`src/rtl/apb_regfile_pkg.sv`:
```
`default_nettype none
// ============================================================================
// Module   : apb_regfile_pkg
// Brief    : Shared types and helper functions for the APB register file.
// Revision : 1.0 - initial release
// ============================================================================
package apb_regfile_pkg;

   typedef enum logic [0:0] {
      IDLE   = 1'b0,
      ACCESS = 1'b1
   } state_t;

   localparam int IDX_LSB = 2;
   // Helpers work on a fixed maximum width; callers size-cast in and out.
   localparam int MAX_DW  = 256;
   localparam int MAX_SW  = MAX_DW / 8;

   function automatic logic idx_valid(input logic [63:0] idx, input logic [63:0] num_regs);
      return idx < num_regs;
   endfunction

   function automatic logic [MAX_DW-1:0] apply_strb(input logic [MAX_DW-1:0] old_v,
                                                    input logic [MAX_DW-1:0] wdata,
                                                    input logic [MAX_SW-1:0] strb);
      logic [MAX_DW-1:0] v;
      v = old_v;
      for (int b = 0; b < MAX_SW; b++) begin
         if (strb[b]) v[8*b +: 8] = wdata[8*b +: 8];
      end
      return v;
   endfunction

endpackage
`default_nettype wire

```
`src/rtl/apb_wait_ctrl.sv`:
```
`default_nettype none
// ============================================================================
// Module   : apb_wait_ctrl
// Brief    : APB slave transfer FSM with wait-state counter and registered PREADY.
// Revision : 1.0 - initial release
// ============================================================================
module apb_wait_ctrl
   import apb_regfile_pkg::*;
#(
   parameter int WAIT_STATES = 1
) (
   input  logic clk,
   input  logic rstn,
   input  logic i_psel,
   input  logic i_penable,
   output logic o_pready,
   output logic o_complete,
   output logic o_accept_setup,
   output logic o_resp_load
);

   localparam logic [3:0] c_WAIT = 4'(WAIT_STATES);
   localparam logic       c_ZERO_WAIT = (WAIT_STATES == 0);

   state_t     r_state;
   logic [3:0] r_cnt;
   logic       r_pready;
   logic       w_setup;
   logic       w_accept;
   logic       w_ready_next;

   assign w_setup = i_psel && !i_penable;

   always_comb begin
      w_accept     = 1'b0;
      w_ready_next = 1'b0;
      case (r_state)
         IDLE: begin
            if (w_setup) begin
               w_accept     = 1'b1;
               w_ready_next = c_ZERO_WAIT;
            end
         end
         ACCESS: begin
            if (!r_pready) begin
               if (i_psel && i_penable) begin
                  w_ready_next = ((r_cnt + 4'd1) == c_WAIT);
               end else if (w_setup) begin
                  w_accept     = 1'b1;
                  w_ready_next = c_ZERO_WAIT;
               end
            end
         end
         default: ;
      endcase
   end

   always_ff @(posedge clk) begin
      if (!rstn) begin
         r_state  <= IDLE;
         r_cnt    <= 4'd0;
         r_pready <= 1'b0;
      end else begin
         r_pready <= w_ready_next;
         case (r_state)
            IDLE: begin
               if (w_accept) begin
                  r_state <= ACCESS;
                  r_cnt   <= 4'd0;
               end
            end
            ACCESS: begin
               if (r_pready) begin
                  r_state <= IDLE;
               end else if (i_psel && i_penable) begin
                  r_cnt <= r_cnt + 4'd1;
               end else if (!i_psel) begin
                  r_state <= IDLE;   // master abort
               end else begin
                  r_cnt <= 4'd0;
               end
            end
            default: r_state <= IDLE;
         endcase
      end
   end

   assign o_pready       = r_pready;
   assign o_complete     = (r_state == ACCESS) && r_pready;
   assign o_accept_setup = w_accept;
   assign o_resp_load    = w_ready_next;

endmodule
`default_nettype wire

```
`src/rtl/apb_regfile_slave.sv`:
```
`default_nettype none
// ============================================================================
// Module   : apb_regfile_slave
// Brief    : APB register file slave with byte strobes, wait states and errors.
// Revision : 1.0 - initial release
// ============================================================================
module apb_regfile_slave
   import apb_regfile_pkg::*;
#(
   parameter int          ADDR_WIDTH  = 32,
   parameter int          DATA_WIDTH  = 32,
   parameter int          WSTRB_WIDTH = DATA_WIDTH / 8,
   parameter int          NUM_REGS    = 8,
   parameter int          WAIT_STATES = 1,
   parameter logic [31:0] ID_VALUE    = 32'hA9B0_0001
) (
   input  logic                           clk,
   input  logic                           rstn,
   input  logic                           s_psel,
   input  logic                           s_penable,
   input  logic                           s_pwrite,
   input  logic [ADDR_WIDTH-1:0]          s_paddr,
   input  logic [DATA_WIDTH-1:0]          s_pwdata,
   input  logic [WSTRB_WIDTH-1:0]         s_pstrb,
   output logic [DATA_WIDTH-1:0]          s_prdata,
   output logic                           s_pready,
   output logic                           s_pslverr,
   output logic [NUM_REGS*DATA_WIDTH-1:0] regs_o
);

   localparam int c_IW = ADDR_WIDTH - IDX_LSB;

   logic [c_IW-1:0]       w_idx;
   logic                  w_unused_addr;
   logic                  w_valid;
   logic                  w_err;
   logic                  w_complete;
   logic                  w_accept_setup;
   logic                  w_resp_load;
   logic                  w_commit;
   logic [DATA_WIDTH-1:0] w_rd;
   logic [DATA_WIDTH-1:0] w_new;
   logic [DATA_WIDTH-1:0] w_regs [NUM_REGS];
   logic [DATA_WIDTH-1:0] r_prdata;
   logic                  r_pslverr;

   apb_wait_ctrl #(
      .WAIT_STATES (WAIT_STATES)
   ) u_wait_ctrl (
      .clk            (clk),
      .rstn           (rstn),
      .i_psel         (s_psel),
      .i_penable      (s_penable),
      .o_pready       (s_pready),
      .o_complete     (w_complete),
      .o_accept_setup (w_accept_setup),
      .o_resp_load    (w_resp_load)
   );

   assign w_idx         = s_paddr[ADDR_WIDTH-1:IDX_LSB];
   assign w_unused_addr = ^{s_paddr[IDX_LSB-1:0], w_accept_setup};
   assign w_valid       = idx_valid(64'(w_idx), 64'(NUM_REGS));
   assign w_err         = !w_valid || (s_pwrite && (w_idx == '0));
   assign w_commit      = w_complete && s_pwrite && !w_err;

   always_comb begin
      w_rd = '0;
      for (int k = 0; k < NUM_REGS; k++) begin
         if (w_idx == c_IW'(k)) w_rd = w_regs[k];
      end
   end

   assign w_new = DATA_WIDTH'(apply_strb(MAX_DW'(w_rd), MAX_DW'(s_pwdata), MAX_SW'(s_pstrb)));

   // Slot 0 is the constant ID; the remaining slots are writable flops.
   for (genvar i = 0; i < NUM_REGS; i++) begin : g_regs
      if (i == 0) begin : g_id
         assign w_regs[i] = DATA_WIDTH'(ID_VALUE);
      end else begin : g_rw
         logic [DATA_WIDTH-1:0] r_q;
         always_ff @(posedge clk) begin
            if (!rstn) begin
               r_q <= '0;
            end else if (w_commit && (w_idx == c_IW'(i))) begin
               r_q <= w_new;
            end
         end
         assign w_regs[i] = r_q;
      end
      assign regs_o[i*DATA_WIDTH +: DATA_WIDTH] = w_regs[i];
   end

   always_ff @(posedge clk) begin
      if (!rstn) begin
         r_prdata  <= '0;
         r_pslverr <= 1'b0;
      end else if (w_resp_load) begin
         r_pslverr <= w_err;
         if (w_err) begin
            r_prdata <= '0;
         end else if (!s_pwrite) begin
            r_prdata <= w_rd;
         end
      end else if (w_complete) begin
         r_pslverr <= 1'b0;
      end
   end

   assign s_prdata  = r_prdata;
   assign s_pslverr = r_pslverr;

endmodule
`default_nettype wire

```
`config.mk`:
```
export PLATFORM = ihp-sg13g2
export DESIGN_NAME = apb_regfile_slave
export DESIGN_NICKNAME = d
export VERILOG_FILES = /design/src/rtl/apb_regfile_pkg.sv /design/src/rtl/apb_wait_ctrl.sv /design/src/rtl/apb_regfile_slave.sv
export SDC_FILE = /design/constraint.sdc
export NUM_CORES = 1
export LEC_CHECK = 0
export BUFFER_PORTS_ARGS = -buffer_cell sg13g2_buf_2
export CAP_MARGIN = 0
export CORE_UTILIZATION = 55
export DETAILED_ROUTE_END_ITERATION = 7
export HOLD_SLACK_MARGIN = 0.03
export PLACE_DENSITY = 0.83
export SYNTH_ARGS = -nofsm -noshare
export SYNTH_HDL_FRONTEND = slang
export SYNTH_SLANG_ARGS = --single-unit
export TNS_END_PERCENT = 5
```
`constraint.sdc`:
```
create_clock -name clk -period 1.6 [get_ports clk]
set_input_delay 0.08 -clock clk [delete_from_list [all_inputs] [get_ports clk]]
set_output_delay 0.08 -clock clk [all_outputs]
set_load 0.05 [all_outputs]
```
# After elaboration in Yosys (flattened, before gate mapping)
# Cells that the tools add are included.
dict set report classes {
  n_reduce_logical 21
  bitwise_logic 1
  n_mux 33
  order_cmp 1
  n_addsub 1
  eq_ne 12
}
# op n
set ops {}
lappend ops {{32-bit 2-to-1 mux} 10}
lappend ops {{30-bit by 3-bit == test with 1-bit output, second input constant} 4}
lappend ops {{30-bit by 2-bit == test with 1-bit output, second input constant} 2}
lappend ops {{8-bit 2-to-1 mux} 4}
lappend ops {{30-bit by 1-bit == test with 1-bit output, second input constant} 1}
lappend ops {{30-bit zero test} 1}
lappend ops {{30-bit by 4-bit less-than comparator with 1-bit output, second input constant} 1}
lappend ops {{4-bit 2-to-1 mux} 4}
lappend ops {{1-bit logical AND} 13}
lappend ops {{1-bit 2-to-1 mux} 11}
lappend ops {{4-bit one-hot mux with 2 select lines} 1}
lappend ops {{1-bit one-hot mux with 2 select lines} 3}
lappend ops {{4-bit by 1-bit adder with 4-bit output, second input constant} 1}
lappend ops {{4-bit by 1-bit == test with 1-bit output, second input constant} 1}
lappend ops {{2-bit by 1-bit != test with 1-bit output, second input constant} 2}
lappend ops {{1-bit zero test} 3}
lappend ops {{3-bit != test, second input constant} 1}
lappend ops {{3-bit AND reduction} 1}
lappend ops {{2-bit != test, second input constant} 1}
lappend ops {{2-bit AND reduction} 1}
lappend ops {{2-bit nonzero test} 1}
lappend ops {{1-bit logical OR} 1}
lappend ops {{1-bit inverter} 1}
dict set report word_totals {
  out_inout_bits 290
  word_cells 81
  in_bits 73
  ff_bits 263
}

# Logic depth before layout (Yosys ltp)
# Gate-level depths: netlist (run 1).
dict set report depth {
  depth_word 11
  mapped_depth 10
  depth_no_buf 6
}

# Modules after synthesis
# From an unflattened synthesis (run 1), not the netlist that was laid out.
dict set report unflattened {
  cells_unflattened 1479
  hier_area_um2 25398.7
}
# module seq_area_each_um2 cells_per_inst instances area_each_um2
set by_module_without_submodules {}
lappend by_module_without_submodules {apb_regfile_slave 12590.1 1439 1 24805.5}
lappend by_module_without_submodules {apb_wait_ctrl 293.9 40 1 593.2}

# Least setup slack after synthesis (run 1)
# Ideal clock, no wire load.
dict set report synth_timing {
  kind {input -> register}
  from {input port s_paddr[12]}
  to {register g_regs[1].g_rw.r_q[28]}
  arrival_time_ns 1.256
  cell_stages 10
  path_buffers 4
  slack_ns 0.217
  required_time_ns 1.473
  setup_time_ns 0.127
  cell_sequence {or4_1 -> buf_4 -> nand3b_1 -> buf_4 -> nor4_2 -> nand3_1 -> buf_4 -> or2_1 -> buf_4 -> o21ai_1}
}
dict set report synth_between {
  elab_chain_len 9
  word_cells_on_any_way 23
  cone_classes {order compare: 1; eq/ne: 7; mux: 8; reduce/logical: 7}
}
# element line_no
set synth_rtl {}
lappend synth_rtl {{from (decl)} apb_regfile_slave.sv:22} ;# input logic [ADDR_WIDTH-1:0] s_paddr,
lappend synth_rtl {{30-bit by 1-bit == test with 1-bit output} {apb_regfile_slave.sv:69, apb_regfile_slave.sv:84}}
lappend synth_rtl {{32-bit 2-to-1 mux (7 in a row)} apb_regfile_slave.sv:69} ;# if (w_idx == c_IW'(k)) w_rd = w_regs[k];
lappend synth_rtl {{8-bit 2-to-1 mux} apb_regfile_pkg.sv:29} ;# if (strb[b]) v[8*b +: 8] = wdata[8*b +: 8];
lappend synth_rtl {{to (signal assigned)} apb_regfile_slave.sv:85} ;# r_q <= w_new;
lappend synth_rtl {{to (decl)} apb_regfile_slave.sv:80} ;# logic [DATA_WIDTH-1:0] r_q;
# Parallel ways exist; a longest one is shown, timed or not.
# A chain may end at the register's enable or synchronous reset.

# Final worst setup path (run 1)
dict set report layout_timing {
  from {register u_wait_ctrl.r_pready (netlist: u_wait_ctrl.o_pready)}
  to {register g_regs[7].g_rw.r_q[14]}
}
dict set report layout_between {
  elab_chain_len 4
}
# element line_no
set layout_rtl {}
lappend layout_rtl {{from (decl)} apb_wait_ctrl.sv:27} ;# logic r_pready;
lappend layout_rtl {{from (signal assigned)} apb_wait_ctrl.sv:64} ;# r_pready <= w_ready_next;
lappend layout_rtl {{1-bit logical AND} apb_wait_ctrl.sv:89} ;# assign o_complete = (r_state == ACCESS) && r_pready;
lappend layout_rtl {{1-bit logical AND (2 in a row)} apb_regfile_slave.sv:64} ;# assign w_commit = w_complete && s_pwrite && !w_err;
lappend layout_rtl {{1-bit logical AND} apb_regfile_slave.sv:84} ;# end else if (w_commit && (w_idx == c_IW'(i))) begin
lappend layout_rtl {{to (signal assigned)} apb_regfile_slave.sv:85}
lappend layout_rtl {{to (decl)} apb_regfile_slave.sv:80}
# No other way between the ends.

==> results of run 1 <==
==> worst min-delay path: cells and delay by family <==
kind / cells / cell delay (ns)
buffers and inverters: 1 / 0.06
AO/OA/AOI/OAI: 2 / 0.17
==> power by group <==
group	switching, uW	total [uW]	internal [uW]
combinational	515	737	222
clock	2050	6080	4030
sequential	5.60	8930	8920
==> state kept, by name (all words and copies together), names as in the netlist <==
name,flops
g_regs.g_rw.r_q,224
u_wait_ctrl.r_state,1
s_pslverr,1
u_wait_ctrl.r_cnt,4
s_prdata,32
u_wait_ctrl.o_pready,1
==> worst min-delay path by stage <==
stage,to
2_1_floorplan,u_wait_ctrl.r_state$_SDFF_PN0_
3_3_place_gp,s_prdata[0]$_SDFFE_PN0P_
3_5_place_dp,s_prdata[0]$_SDFFE_PN0P_
4_1_cts,g_regs[5].g_rw.r_q[22]$_SDFFE_PN0P_
5_1_grt,g_regs[5].g_rw.r_q[22]$_SDFFE_PN0P_
6_report,g_regs[5].g_rw.r_q[22]$_SDFFE_PN0P_
==> final cells by class <==
class / count / share of cell area (%)
clock buffer: 49 / 6.06
multi-input combinational: 1049 / 31.3
clock inverter: 1 / 0.0163
timing repair buffer: 595 / 17.3
tie: 295 / 6.40
inverter: 25 / 0.407
sequential: 263 / 38.5
==> cells by family (layout without fill, tap and decap cells) <==
kind of cell | after synthesis | after routing
mux | 69 | 69
compound gates | 419 | 419
flops | 263 | 263
buf+inv | 219 | 670
simple gates | 561 | 561
other cells | 2 | 295
==> cell usage in the layout, fill, tap and decap left out, types with 5 or more instances in the layout <==
cell type / netlist / routed
nand2_1: 41 / 40
nand3_1: 193 / 193
a22oi_1: 56 / 56
o21ai_1: 259 / 259
nor4_2: 8 / 8
dfrbpq_1: 263 / 263
and3_1: 5 / 5
nor4_1: 6 / 6
a21oi_1: 78 / 78
nor3_1: 35 / 35
nand3b_1: 14 / 14
tielo: 1 / 24
tiehi: 1 / 271
buf_4: 18 / 53
nand4_1: 10 / 10
mux2_1: 66 / 66
buf_16: 0 / 41
nor2b_1: 11 / 11
buf_1: 130 / 142
inv_1: 25 / 26
nor2_1: 121 / 120
a221oi_1: 21 / 21
buf_8: 0 / 30
and2_1: 43 / 43
nand2_2: 16 / 17
or2_1: 7 / 7
nor3_2: 8 / 8
buf_2: 46 / 377
nor2_2: 4 / 5
nand2b_1: 32 / 32
==> routing by layer <==
metal	global-route usage, %	vias up
Metal3	24.6	842
Metal2	37.9	6751
Metal4	2.05	18
Metal5	0.124	-
Metal1	-	6813
==> what timing repair did <==
action,4_1_cts,5_1_grt
setup buffers,0,0
hold endpoints to repair,2,0
hold buffers,1,0
endpoints found under the setup margin,0,145
gates resized for setup,0,2
==> Yosys cell counts (3+ instances only) <==
cell      count  area share, %
nor2b_1      11           0.40
inv_1        25           0.54
buf_1       130            3.8
nand4_1      10           0.43
nor4_1        6           0.26
mux2_1       66            4.8
nand2_2      16           0.69
and3_1        5           0.25
or4_1         3           0.17
o21ai_1     259            9.3
nand2b_1     32            1.2
nor3_2        8           0.52
nor2_2        4           0.17
nand2_1      41            1.2
nor4_2        8           0.69
or2_1         7           0.25
nand3_1     193            7.0
a22oi_1      56            2.4
nor3_1       35            1.3
and4_1        4           0.23
nand3b_1     14           0.71
nor2_1      121            3.5
a221oi_1     21            1.2
buf_4        18            1.0
and2_1       43            1.6
buf_2        46            1.7
mux4_1        3           0.45
dfrbpq_1    263             51
a21oi_1      78            2.8
a21oi_2       4           0.23
==> through the flow <==
step / hold slack, ns / std cells / total power [uW] / util, % / setup TNS [ns]
after CTS: 0.0485 / 2277 / 15700 / 74.2 / 0
after detailed placement: 0.280 / 2226 / 9700 / 69.6 / -2.46
final: 0.0745 / 2277 / 15700 / 74.2 / 0
after global placement: 0.278 / 2226 / 9690 / 69.6 / -0.112
after global routing: 0.0409 / 2277 / 16000 / 74.2 / 0
after floorplan: 0.206 / 1826 / 9450 / - / 0
==> metrics.md, run 1 <==
| Metric | Value |
|---|---|
| Clock period minus worst slack | 1.47 ns |
| Compound-Gate Fraction of Synth Area | 16.1% |
| GR Util All Layers | 15.8% |
| Initial DRC count | 1295 |
| First-pass DRT Iterations | 5 |
| Worst path max stage delay | 0.24 ns |
| Fmax | 0.682 GHz |
| Clock transition at path regs | 0.03 ns |
| TritonCTS clock tree | done |
| GP Congestion | 0.573 |
| WL Metal3 | 33900 um |
| Slew margin rel. | 75.2% |
| FF-to-FF path depth | 9 |
| Leak | 0.970 uW |
| CORE AREA | 45100 um^2 |
| Fill cell count | 1944 |
| Worst Path Required | 1.78 ns |
| Post-synthesis sequential area ratio | 51.3% |
| Number of library cell types mapped by synthesis | 33 |
| WL/cell | 33.7 um |
| Delay-heaviest family, CP | simple AND/OR/NAND/NOR gates |
| Die X | 249 um |
| # setup viols final | 0 |
| Critical Path Sink Type | flop |
| Crit-path max FO | 6 |
| Initial antenna violation count | 0 |
| Clk buf depth | 3 |
| Worst setup SP type | flop |
| Worst r2r src | u_wait_ctrl.o_pready$_SDFF_PN0_ |
| Highest metal layer with signal wires | Metal5 |
| H-tree level count | 3 |
| Power density over the cells | 470 nW/um^2 |
| Detail Route Antenna Nets | 0 |
| Crit path to | g_regs[7].g_rw.r_q[14]$_SDFFE_PN0P_ |
| Tapcells | 0 |
| CTS root buf | buf_8 |
| FF+latch area | 12900 um^2 |
| DRT Wirelength | 76800 um |
| Worst vdd ir | 9.50 mV |
| MaxCap Viol Count | 0 |
| Area Growth Syn to Fin | 33.1% |
| Die ar. | 61900 um^2 |
| Worst path bufs/invs | 3 |
| Crit Path Category | reg -> reg |
| Final WS setup | 0.135 ns |
| Post-synthesis mux area share | 5.22% |
| Via count | 14.4k |
| Boundary pin count | 363 |
| Hold Vio Cnt, Final | 0 |
| Worst setup path startpoint | u_wait_ctrl.o_pready$_SDFF_PN0_ |
| Rows | 56 |
| Area of the multi-input gates | 10500 um^2 |
| CP Depth | 9 |
| First-pass GRT wire length | 110000 um |
| DP HPWL | 60800 um |
| Worst Tran Pin Value | 0.623 ns |
| Share of post-route cells with drive strength above 1 | 23.8% |
| CP dominant cell by count | buf_1 |
| Via density | 6.33 |
| Hold crit path type | in -> reg |
| Cells after Synth | 1533 |
| Total congestion overflow | 0 |
| Largest net degree at the start of global routing | 9 |
| Area of the mapped netlist | 25100 um^2 |
| Max-fanout violation count | 0 |
| Crit path cell chain | nand2_2 -> nor2_2 -> nand4_1 -> buf_1 -> or2_1 -> buf_4 -> buf_1 -> nand3_1 -> o21ai_1 |
| Later-pin clock latency in the skew report | 0.31 ns |
| Critical path's slowest cell | dfrbpq_1 |
| Post-synthesis xor/xnor area fraction | 0% |
| Post-DP Area | 31400 um^2 |
| DRC | 0 |
| Period utilization | 91.6% |
| FF-to-FF setup slack | 0.13 ns |
| Hold path startpoint | s_pwdata[22] |
| Port Buf Inserts | 328 |
| Max Slew Vio Count | 0 |
| Simple-Gate Fraction of Synth Area | 20.4% |
| Metal2 WL | 35900 um |
| Ant diodes | 0 |
| CP Data Arrival Time | 1.65 ns |
| Avg Cell Area, Syn | 16.4 um^2 |
| Starting density of the core | 55.7% |
| Metal4 wire length | 6790 um |
| WHS Path Cells | 3 |
| Nets | 2344 |
| Worst reg2reg path endpoint | g_regs[7].g_rw.r_q[14]$_SDFFE_PN0P_ |
| Setup WS pre-CTS | -0.112 ns |
| Main synth FF type | dfrbpq_1 |
| Die height | 249 um |
| CTS Buf Count | 42 |
| Ys Warns | 1 |
| RSZ-0062 raised after global routing | false |
| CTS sink count | 263 |
| Vias in the first global route | 13.9k |
| Main combinational cell family by area after synthesis | simple AND/OR/NAND/NOR gates |
| Final instance area | 33500 um^2 |
| Clk_skew | 0.00710 ns |
| Status | finished clean |
| FF+latch count, synth | 263 |
Power figures use the tool's default switching activity.
==> run 2: changes to the inputs <==
- CORE_UTILIZATION: 55 -> 50
- PLACE_DENSITY: 0.83 -> 0.79
- clock period: 1.6 -> 1.22 ns (I/O delays scaled with it)
==> metrics.md, run 2 (same netlist as run 1, synthesis figures left out) <==
| Metric | Value |
|---|---|
| Status | finished, violations left (was finished clean) |
| Failing checks | setup timing |
| Hold crit path type | in -> reg (unchanged) |
| Initial DRC count | 1225 (was 1295) |
| Final WS setup | -0.102 ns (was 0.135 ns) |
| CP Data Arrival Time | 1.51 ns (was 1.65 ns) |
| Crit-path max FO | 8 (was 6) |
| First-pass DRT Iterations | 7 (was 5) |
| WL/cell | 34.2 um (was 33.7 um) |
| Worst setup SP type | primary input (was flop) |
| GP Congestion | 0.600 (was 0.573) |
| GR Util All Layers | 15.1% (was 15.8%) |
| Die X | 259 um (was 249 um) |
| FF-to-FF path depth | 9 (unchanged) |
| Area Growth Syn to Fin | 42.1% (was 33.1%) |
| Max Slew Vio Count | 0 (unchanged) |
| DP HPWL | 63400 um (was 60800 um) |
| Clk_skew | 0.0105 ns (was 0.00710 ns) |
| Worst Path Required | 1.40 ns (was 1.78 ns) |
| Critical Path Sink Type | flop (unchanged) |
| Share of post-route cells with drive strength above 1 | 28.9% (was 23.8%) |
| Die height | 259 um (was 249 um) |
| Tapcells | 0 (unchanged) |
| Max-fanout violation count | 0 (unchanged) |
| Die ar. | 67200 um^2 (was 61900 um^2) |
| Commonest non-fill, non-tap cell in the layout | buf_2 (unchanged) |
| Largest register by flop count | g_regs.g_rw.r_q (unchanged) |
| Largest net degree at the start of global routing | 9 (unchanged) |
| CTS sink count | 263 (unchanged) |
| # setup viols final | 186 (was 0) |
| Crit Path Category | in -> reg (was reg -> reg) |
| Ant diodes | 0 (unchanged) |
| H-tree level count | 3 (unchanged) |
| CORE AREA | 49000 um^2 (was 45100 um^2) |
| Finished Core Util | 72.9% (was 74.2%) |
| First-pass GRT wire length | 116000 um (was 110000 um) |
| Detail Route Antenna Nets | 0 (unchanged) |
| Most frequent cells in the layout | buf_2, tiehi, dfrbpq_1 (unchanged) |
| Starting density of the core | 51.3% (was 55.7%) |
| Initial antenna violation count | 0 (unchanged) |
| Slew margin rel. | 78.2% (was 75.2%) |
| DRC | 0 (unchanged) |
| Fmax | 0.757 GHz |
| Period utilization | 108% |
| Worst Tran Pin Value | 0.547 ns (was 0.623 ns) |
| Total congestion overflow | 0 (unchanged) |
| CTS root buf | buf_8 (unchanged) |
| RSZ-0062 raised after global routing | true (was false) |
| Hold Vio Cnt, Final | 0 (unchanged) |
| Port Buf Inserts | 328 (unchanged) |
| Later-pin clock latency in the skew report | 0.31 ns (about the same) |
| Via density | 6.22 (was 6.33) |
| DRT Wirelength | 81400 um (was 76800 um) |
| WHS Path Cells | 5 (was 3) |
| Setup TNS | -7.07 ns (was 0 ns) |
| TritonCTS clock tree | done (unchanged) |
| MaxCap Viol Count | 0 (unchanged) |
| Total Power | 20800 uW (was 15700 uW) |
| Worst vdd ir | 10.4 mV (was 9.50 mV) |
| Leak | 1.11 uW (was 0.970 uW) |
| Rows | 58 (was 56) |
| Power density over the cells | 582 nW/um^2 (was 470 nW/um^2) |
| Boundary pin count | 363 (unchanged) |
| Clock period minus worst slack | 1.32 ns |
| Nets | 2449 (was 2344) |
| Vias in the first global route | 14.5k (was 13.9k) |
| CTS Buf Count | 42 (unchanged) |
| Clk buf depth | 3 (unchanged) |
| Via count | 14.8k (was 14.4k) |
| Max FFs per register | 224 (unchanged) |
| Clock transition at path regs | 0.03 ns (about the same) |
==> run 2: metrics by stage <==
step / cells / hold WS (ns) / setup slack [ns] / area, um^2
floorplan: 1826 / 0.187 / -0.144 / 27300
global placement: 2309 / 0.277 / -0.447 / 32500
detailed placement: 2309 / 0.281 / -0.498 / 32500
CTS: 2373 / 0.0416 / -0.0195 / 35000
global route: 2382 / 0.0590 / -0.191 / 35700
finish: 2382 / 0.0693 / -0.102 / 35700
==> run 2: repair_timing <==
action,CTS,global route
hold endpoints to repair,1,0
hold buffers,1,0
gates resized for setup,43,97
setup endpoints to repair,253,256
pin swaps,28,86
setup buffers,13,10
==> run 2: cell type report <==
cell class / count / area (um^2)
fillers: 2173 / 13300
flip-flops and latches: 263 / 12900
multi-input cells: 1049 / 10800
repair buffers: 700 / 7690
tie cells: 295 / 2140
clock buffers: 49 / 2030
inverters: 25 / 136
clock inverters: 1 / 5.44
==> run 2: path summary, 6_finish.rpt <==
check                             startpoint                            endpoint  slack, ns
max                              s_paddr[11]  g_regs[5].g_rw.r_q[8]$_SDFFE_PN0P_      -0.10
min                                s_penable   u_wait_ctrl.r_cnt[1]$_SDFFE_PN0P_       0.07
max reg2reg  u_wait_ctrl.o_pready$_SDFF_PN0_  g_regs[5].g_rw.r_q[8]$_SDFFE_PN0P_      -0.09
min reg2reg        s_prdata[29]$_SDFFE_PN0P_           s_prdata[29]$_SDFFE_PN0P_       0.29
==> run 2: report_power, final <==
group	switching [uW]	internal, uW
clock	2720	5290
sequential	6.10	11700
combinational	707	362
total	3440	17300
==> run 2: worst max-delay path: stages <==
cell	delay [ns]
buf_2	0.07
or4_1	0.31
nor3_2	0.17
buf_2	0.13
nand4_1	0.13
buf_4	0.13
or2_2	0.18
buf_8	0.10
buf_16	0.08
nor2_2	0.07
a21oi_2	0.07
==> run 2: layer usage <==
layer / routed length, um / GRT usage (%) / vias to the layer above
Metal5: 313 / 0.137 / -
Metal4: 6130 / 1.46 / 21
Metal3: 35700 / 23.7 / 790
Metal2: 39300 / 36.4 / 6977
Metal1: - / - / 7031
==> run 3: changes to the inputs <==
- SYNTH_HIERARCHICAL: not set -> 1
==> metrics.md, run 3 <==
| Metric | Value |
|---|---|
| Clock Power Share | 38.4% (was 38.5%) |
| Detail Route Antenna Nets | 0 (unchanged) |
| Critical Path Sink Type | flop (unchanged) |
| Total congestion overflow | 0 (unchanged) |
| Critical path's slowest cell | and3_2 (was or4_1) |
| Tapcells | 0 (unchanged) |
| Hold crit path type | in -> reg (unchanged) |
| Worst Path Required | 1.40 ns (about the same) |
| Rows | 59 (was 58) |
| GR Util All Layers | 15.1% (about the same) |
| Finished Core Util | 71.5% (was 72.9%) |
| Ant diodes | 0 (unchanged) |
| Logic pwr share | 5.3% (was 5.1%) |
| Nets | 2450 (was 2449) |
| Vias in the first global route | 14.5k (about the same) |
| Final WS setup | -0.199 ns (was -0.102 ns) |
| Max FFs per register | 224 (unchanged) |
| DRT Wirelength | 80300 um (was 81400 um) |
| Port Buf Inserts | 328 (unchanged) |
| Final std cells w/o fill | 2383 (was 2382) |
| Die ar. | 67800 um^2 (was 67200 um^2) |
| Boundary pin count | 363 (unchanged) |
| # setup viols final | 253 (was 186) |
| Largest register by flop count | g_regs.g_rw.r_q (unchanged) |
| Switching fraction of total power | 16.5% (about the same) |
| Period utilization | 116% (was 108%) |
| Via count | 15.0k (was 14.8k) |
| Worst reg2reg path endpoint | g_regs[5].g_rw.r_q[26]$_SDFFE_PN0P_ (was g_regs[5].g_rw.r_q[8]$_SDFFE_PN0P_) |
| CTS sink count | 263 (unchanged) |
| Clk buf depth | 3 (unchanged) |
| Psw | 3430 uW (was 3440 uW) |
| Worst path max stage delay | 0.22 ns (was 0.31 ns) |
| CTS root buf | buf_8 (unchanged) |
| Crit path to | g_regs[5].g_rw.r_q[26]$_SDFFE_PN0P_ (was g_regs[5].g_rw.r_q[8]$_SDFFE_PN0P_) |
| Fmax | 0.705 GHz (was 0.757 GHz) |
| Initial DRC count | 1247 (was 1225) |
| Worst setup path startpoint | u_wait_ctrl/o_pready$_SDFF_PN0_ (was s_paddr[11]) |
| Worst setup SP type | flop (was primary input) |
| Commonest non-fill, non-tap cell in the layout | buf_2 (unchanged) |
| Most frequent cells in the layout | buf_2, tiehi, nand3_1 (was buf_2, tiehi, dfrbpq_1) |
| First-pass GRT wire length | 117000 um (was 116000 um) |
| Max Slew Vio Count | 0 (unchanged) |
| Slew margin rel. | 84.8% (was 78.2%) |
| GP Congestion | 0.581 (was 0.600) |
| Die X | 260 um (was 259 um) |
| DP HPWL | 63100 um (was 63400 um) |
| Initial antenna violation count | 0 (unchanged) |
| DRC | 0 (unchanged) |
| Largest net degree at the start of global routing | 9 (unchanged) |
| Via density | 6.29 (was 6.22) |
| H-tree level count | 3 (unchanged) |
| TritonCTS clock tree | done (unchanged) |
| Cells after Synth | 1478 (was 1533) |
| Clock period minus worst slack | 1.42 ns (was 1.32 ns) |
| Avg Cell Area, Syn | 17.2 um^2 (was 16.4 um^2) |
| Crit-path max FO | 7 (was 8) |
| Clock transition at path regs | 0.03 ns (about the same) |
| Failing checks | setup timing (unchanged) |
| CP Data Arrival Time | 1.60 ns (was 1.51 ns) |
| WL/cell | 33.7 um (was 34.2 um) |
| Ys Warns | 4 (was 1) |
| Placed cell count | 2299 (was 2309) |
| Share of post-route cells with drive strength above 1 | 27.5% (was 28.9%) |
| Crit path cell chain | nand2_2 -> inv_4 -> inv_4 -> nor4_2 -> and3_2 -> nand3_1 -> buf_2 -> buf_8 -> nand2_2 -> a21oi_2 (was buf_2 -> or4_1 -> nor3_2 -> buf_2 -> nand4_1 -> buf_4 -> or2_2 -> buf_8 -> buf_16 -> nor2_2 -> a21oi_2) |
| Die height | 260 um (was 259 um) |
| CTS Buf Count | 42 (unchanged) |
| Reg power frac | 56.2% (was 56.3%) |
| FF-to-FF path depth | 10 (was 9) |
| Leak | 1.18 uW (was 1.11 uW) |
| RSZ-0062 raised after global routing | true (unchanged) |
| Hold path startpoint | s_pwrite (was s_penable) |
| FF-to-FF setup slack | -0.20 ns (was -0.09 ns) |
| MaxCap Viol Count | 0 (unchanged) |
| Hold Vio Cnt, Final | 0 (unchanged) |
| Starting density of the core | 50.7% (was 51.3%) |
| Area of the mapped netlist | 25400 um^2 (was 25100 um^2) |
| First-pass DRT Iterations | 6 (was 7) |
| Crit Path Category | reg -> reg (was in -> reg) |
| Area Growth Syn to Fin | 41.1% (was 42.1%) |
| Worst vdd ir | 14.4 mV (was 10.4 mV) |
| CORE AREA | 50100 um^2 (was 49000 um^2) |
| Worst Tran Pin Value | 0.382 ns (was 0.547 ns) |
| Status | finished, violations left (unchanged) |
| Max-fanout violation count | 0 (unchanged) |
| Later-pin clock latency in the skew report | 0.31 ns (about the same) |
| Worst r2r src | u_wait_ctrl/o_pready$_SDFF_PN0_ (was u_wait_ctrl.o_pready$_SDFF_PN0_) |
| Clk_skew | 0.0123 ns (was 0.0105 ns) |
| P_int | 17400 uW (was 17300 uW) |
| Power density over the cells | 582 nW/um^2 (about the same) |
[run 3: stage by stage]
step | setup slack, ns | TNS, ns | instance area [um^2] | hold slack [ns] | power, uW
3_3_place_gp | -0.493 | -88.47 | 32800 | 0.278 | 12800
6_report | -0.199 | -32.19 | 35800 | 0.0704 | 20800
5_1_grt | -0.283 | -47.49 | 35800 | 0.0486 | 21200
3_5_place_dp | -0.548 | -97.17 | 32800 | 0.285 | 12800
4_1_cts | -0.127 | -11.74 | 35600 | 0.0526 | 20800
2_1_floorplan | -0.111 | -18.70 | 27700 | 0.148 | 12500
[run 3: cell type report]
cell class                      count  area, um^2
Sequential cell                   263       12900
Inverter                           33         192
Timing Repair Buffer              774        8320
Clock buffer                       49        2030
Multi-Input combinational cell    968       10200
Tie cell                          295        2140
Fill cell                        2225       14300
Clock inverter                      1        5.44
[run 3: critical path, delay by kind of cell (launching register included)]
kind,cells,cell delay (ns)
simple gates,5,0.69
buf+inv,4,0.33
flops,1,0.19
compound gates,1,0.07
[run 3: power groups by stage]
stage / Sequential, uW / Clock [uW] / Combinational, uW
after global placement: 11800 / 0 / 1020
after global routing: 11700 / 8320 / 1180
final: 11700 / 8000 / 1110
after floorplan: 11800 / 0 / 649
after detailed placement: 11800 / 0 / 1040
after CTS: 11700 / 7990 / 1060
[run 3: worst min path at each step]
stage,end,slack (ns),cells past startpoint
floorplan,u_wait_ctrl/o_pready$_SDFF_PN0_,0.15,1
global placement,u_wait_ctrl/r_cnt[3]$_SDFFE_PN0P_,0.28,1
detailed placement,s_prdata[24]$_SDFFE_PN0P_,0.29,2
CTS,g_regs[1].g_rw.r_q[27]$_SDFFE_PN0P_,0.05,4
global route,s_pslverr$_SDFFE_PN0P_,0.05,4
finish,s_pslverr$_SDFFE_PN0P_,0.07,4
[run 3: timing repair]
action / in CTS / in global routing
endpoints found under the hold margin: 3 / 0
hold buffers: 3 / 0
setup endpoints to repair: 256 / 258
gates resized for setup: 68 / 22
setup buffers: 32 / 2
pin swaps: 61 / 17
[run 3: metal layers]
layer	vias to the layer above	track usage (%)	wire, um	part of all wire (%)
Metal1	7010	-	-	-
Metal2	7043	36.0	37100	46
Metal3	908	24.0	36200	45
Metal4	23	1.57	6810	8.5
Metal5	-	0.0455	180	0.22
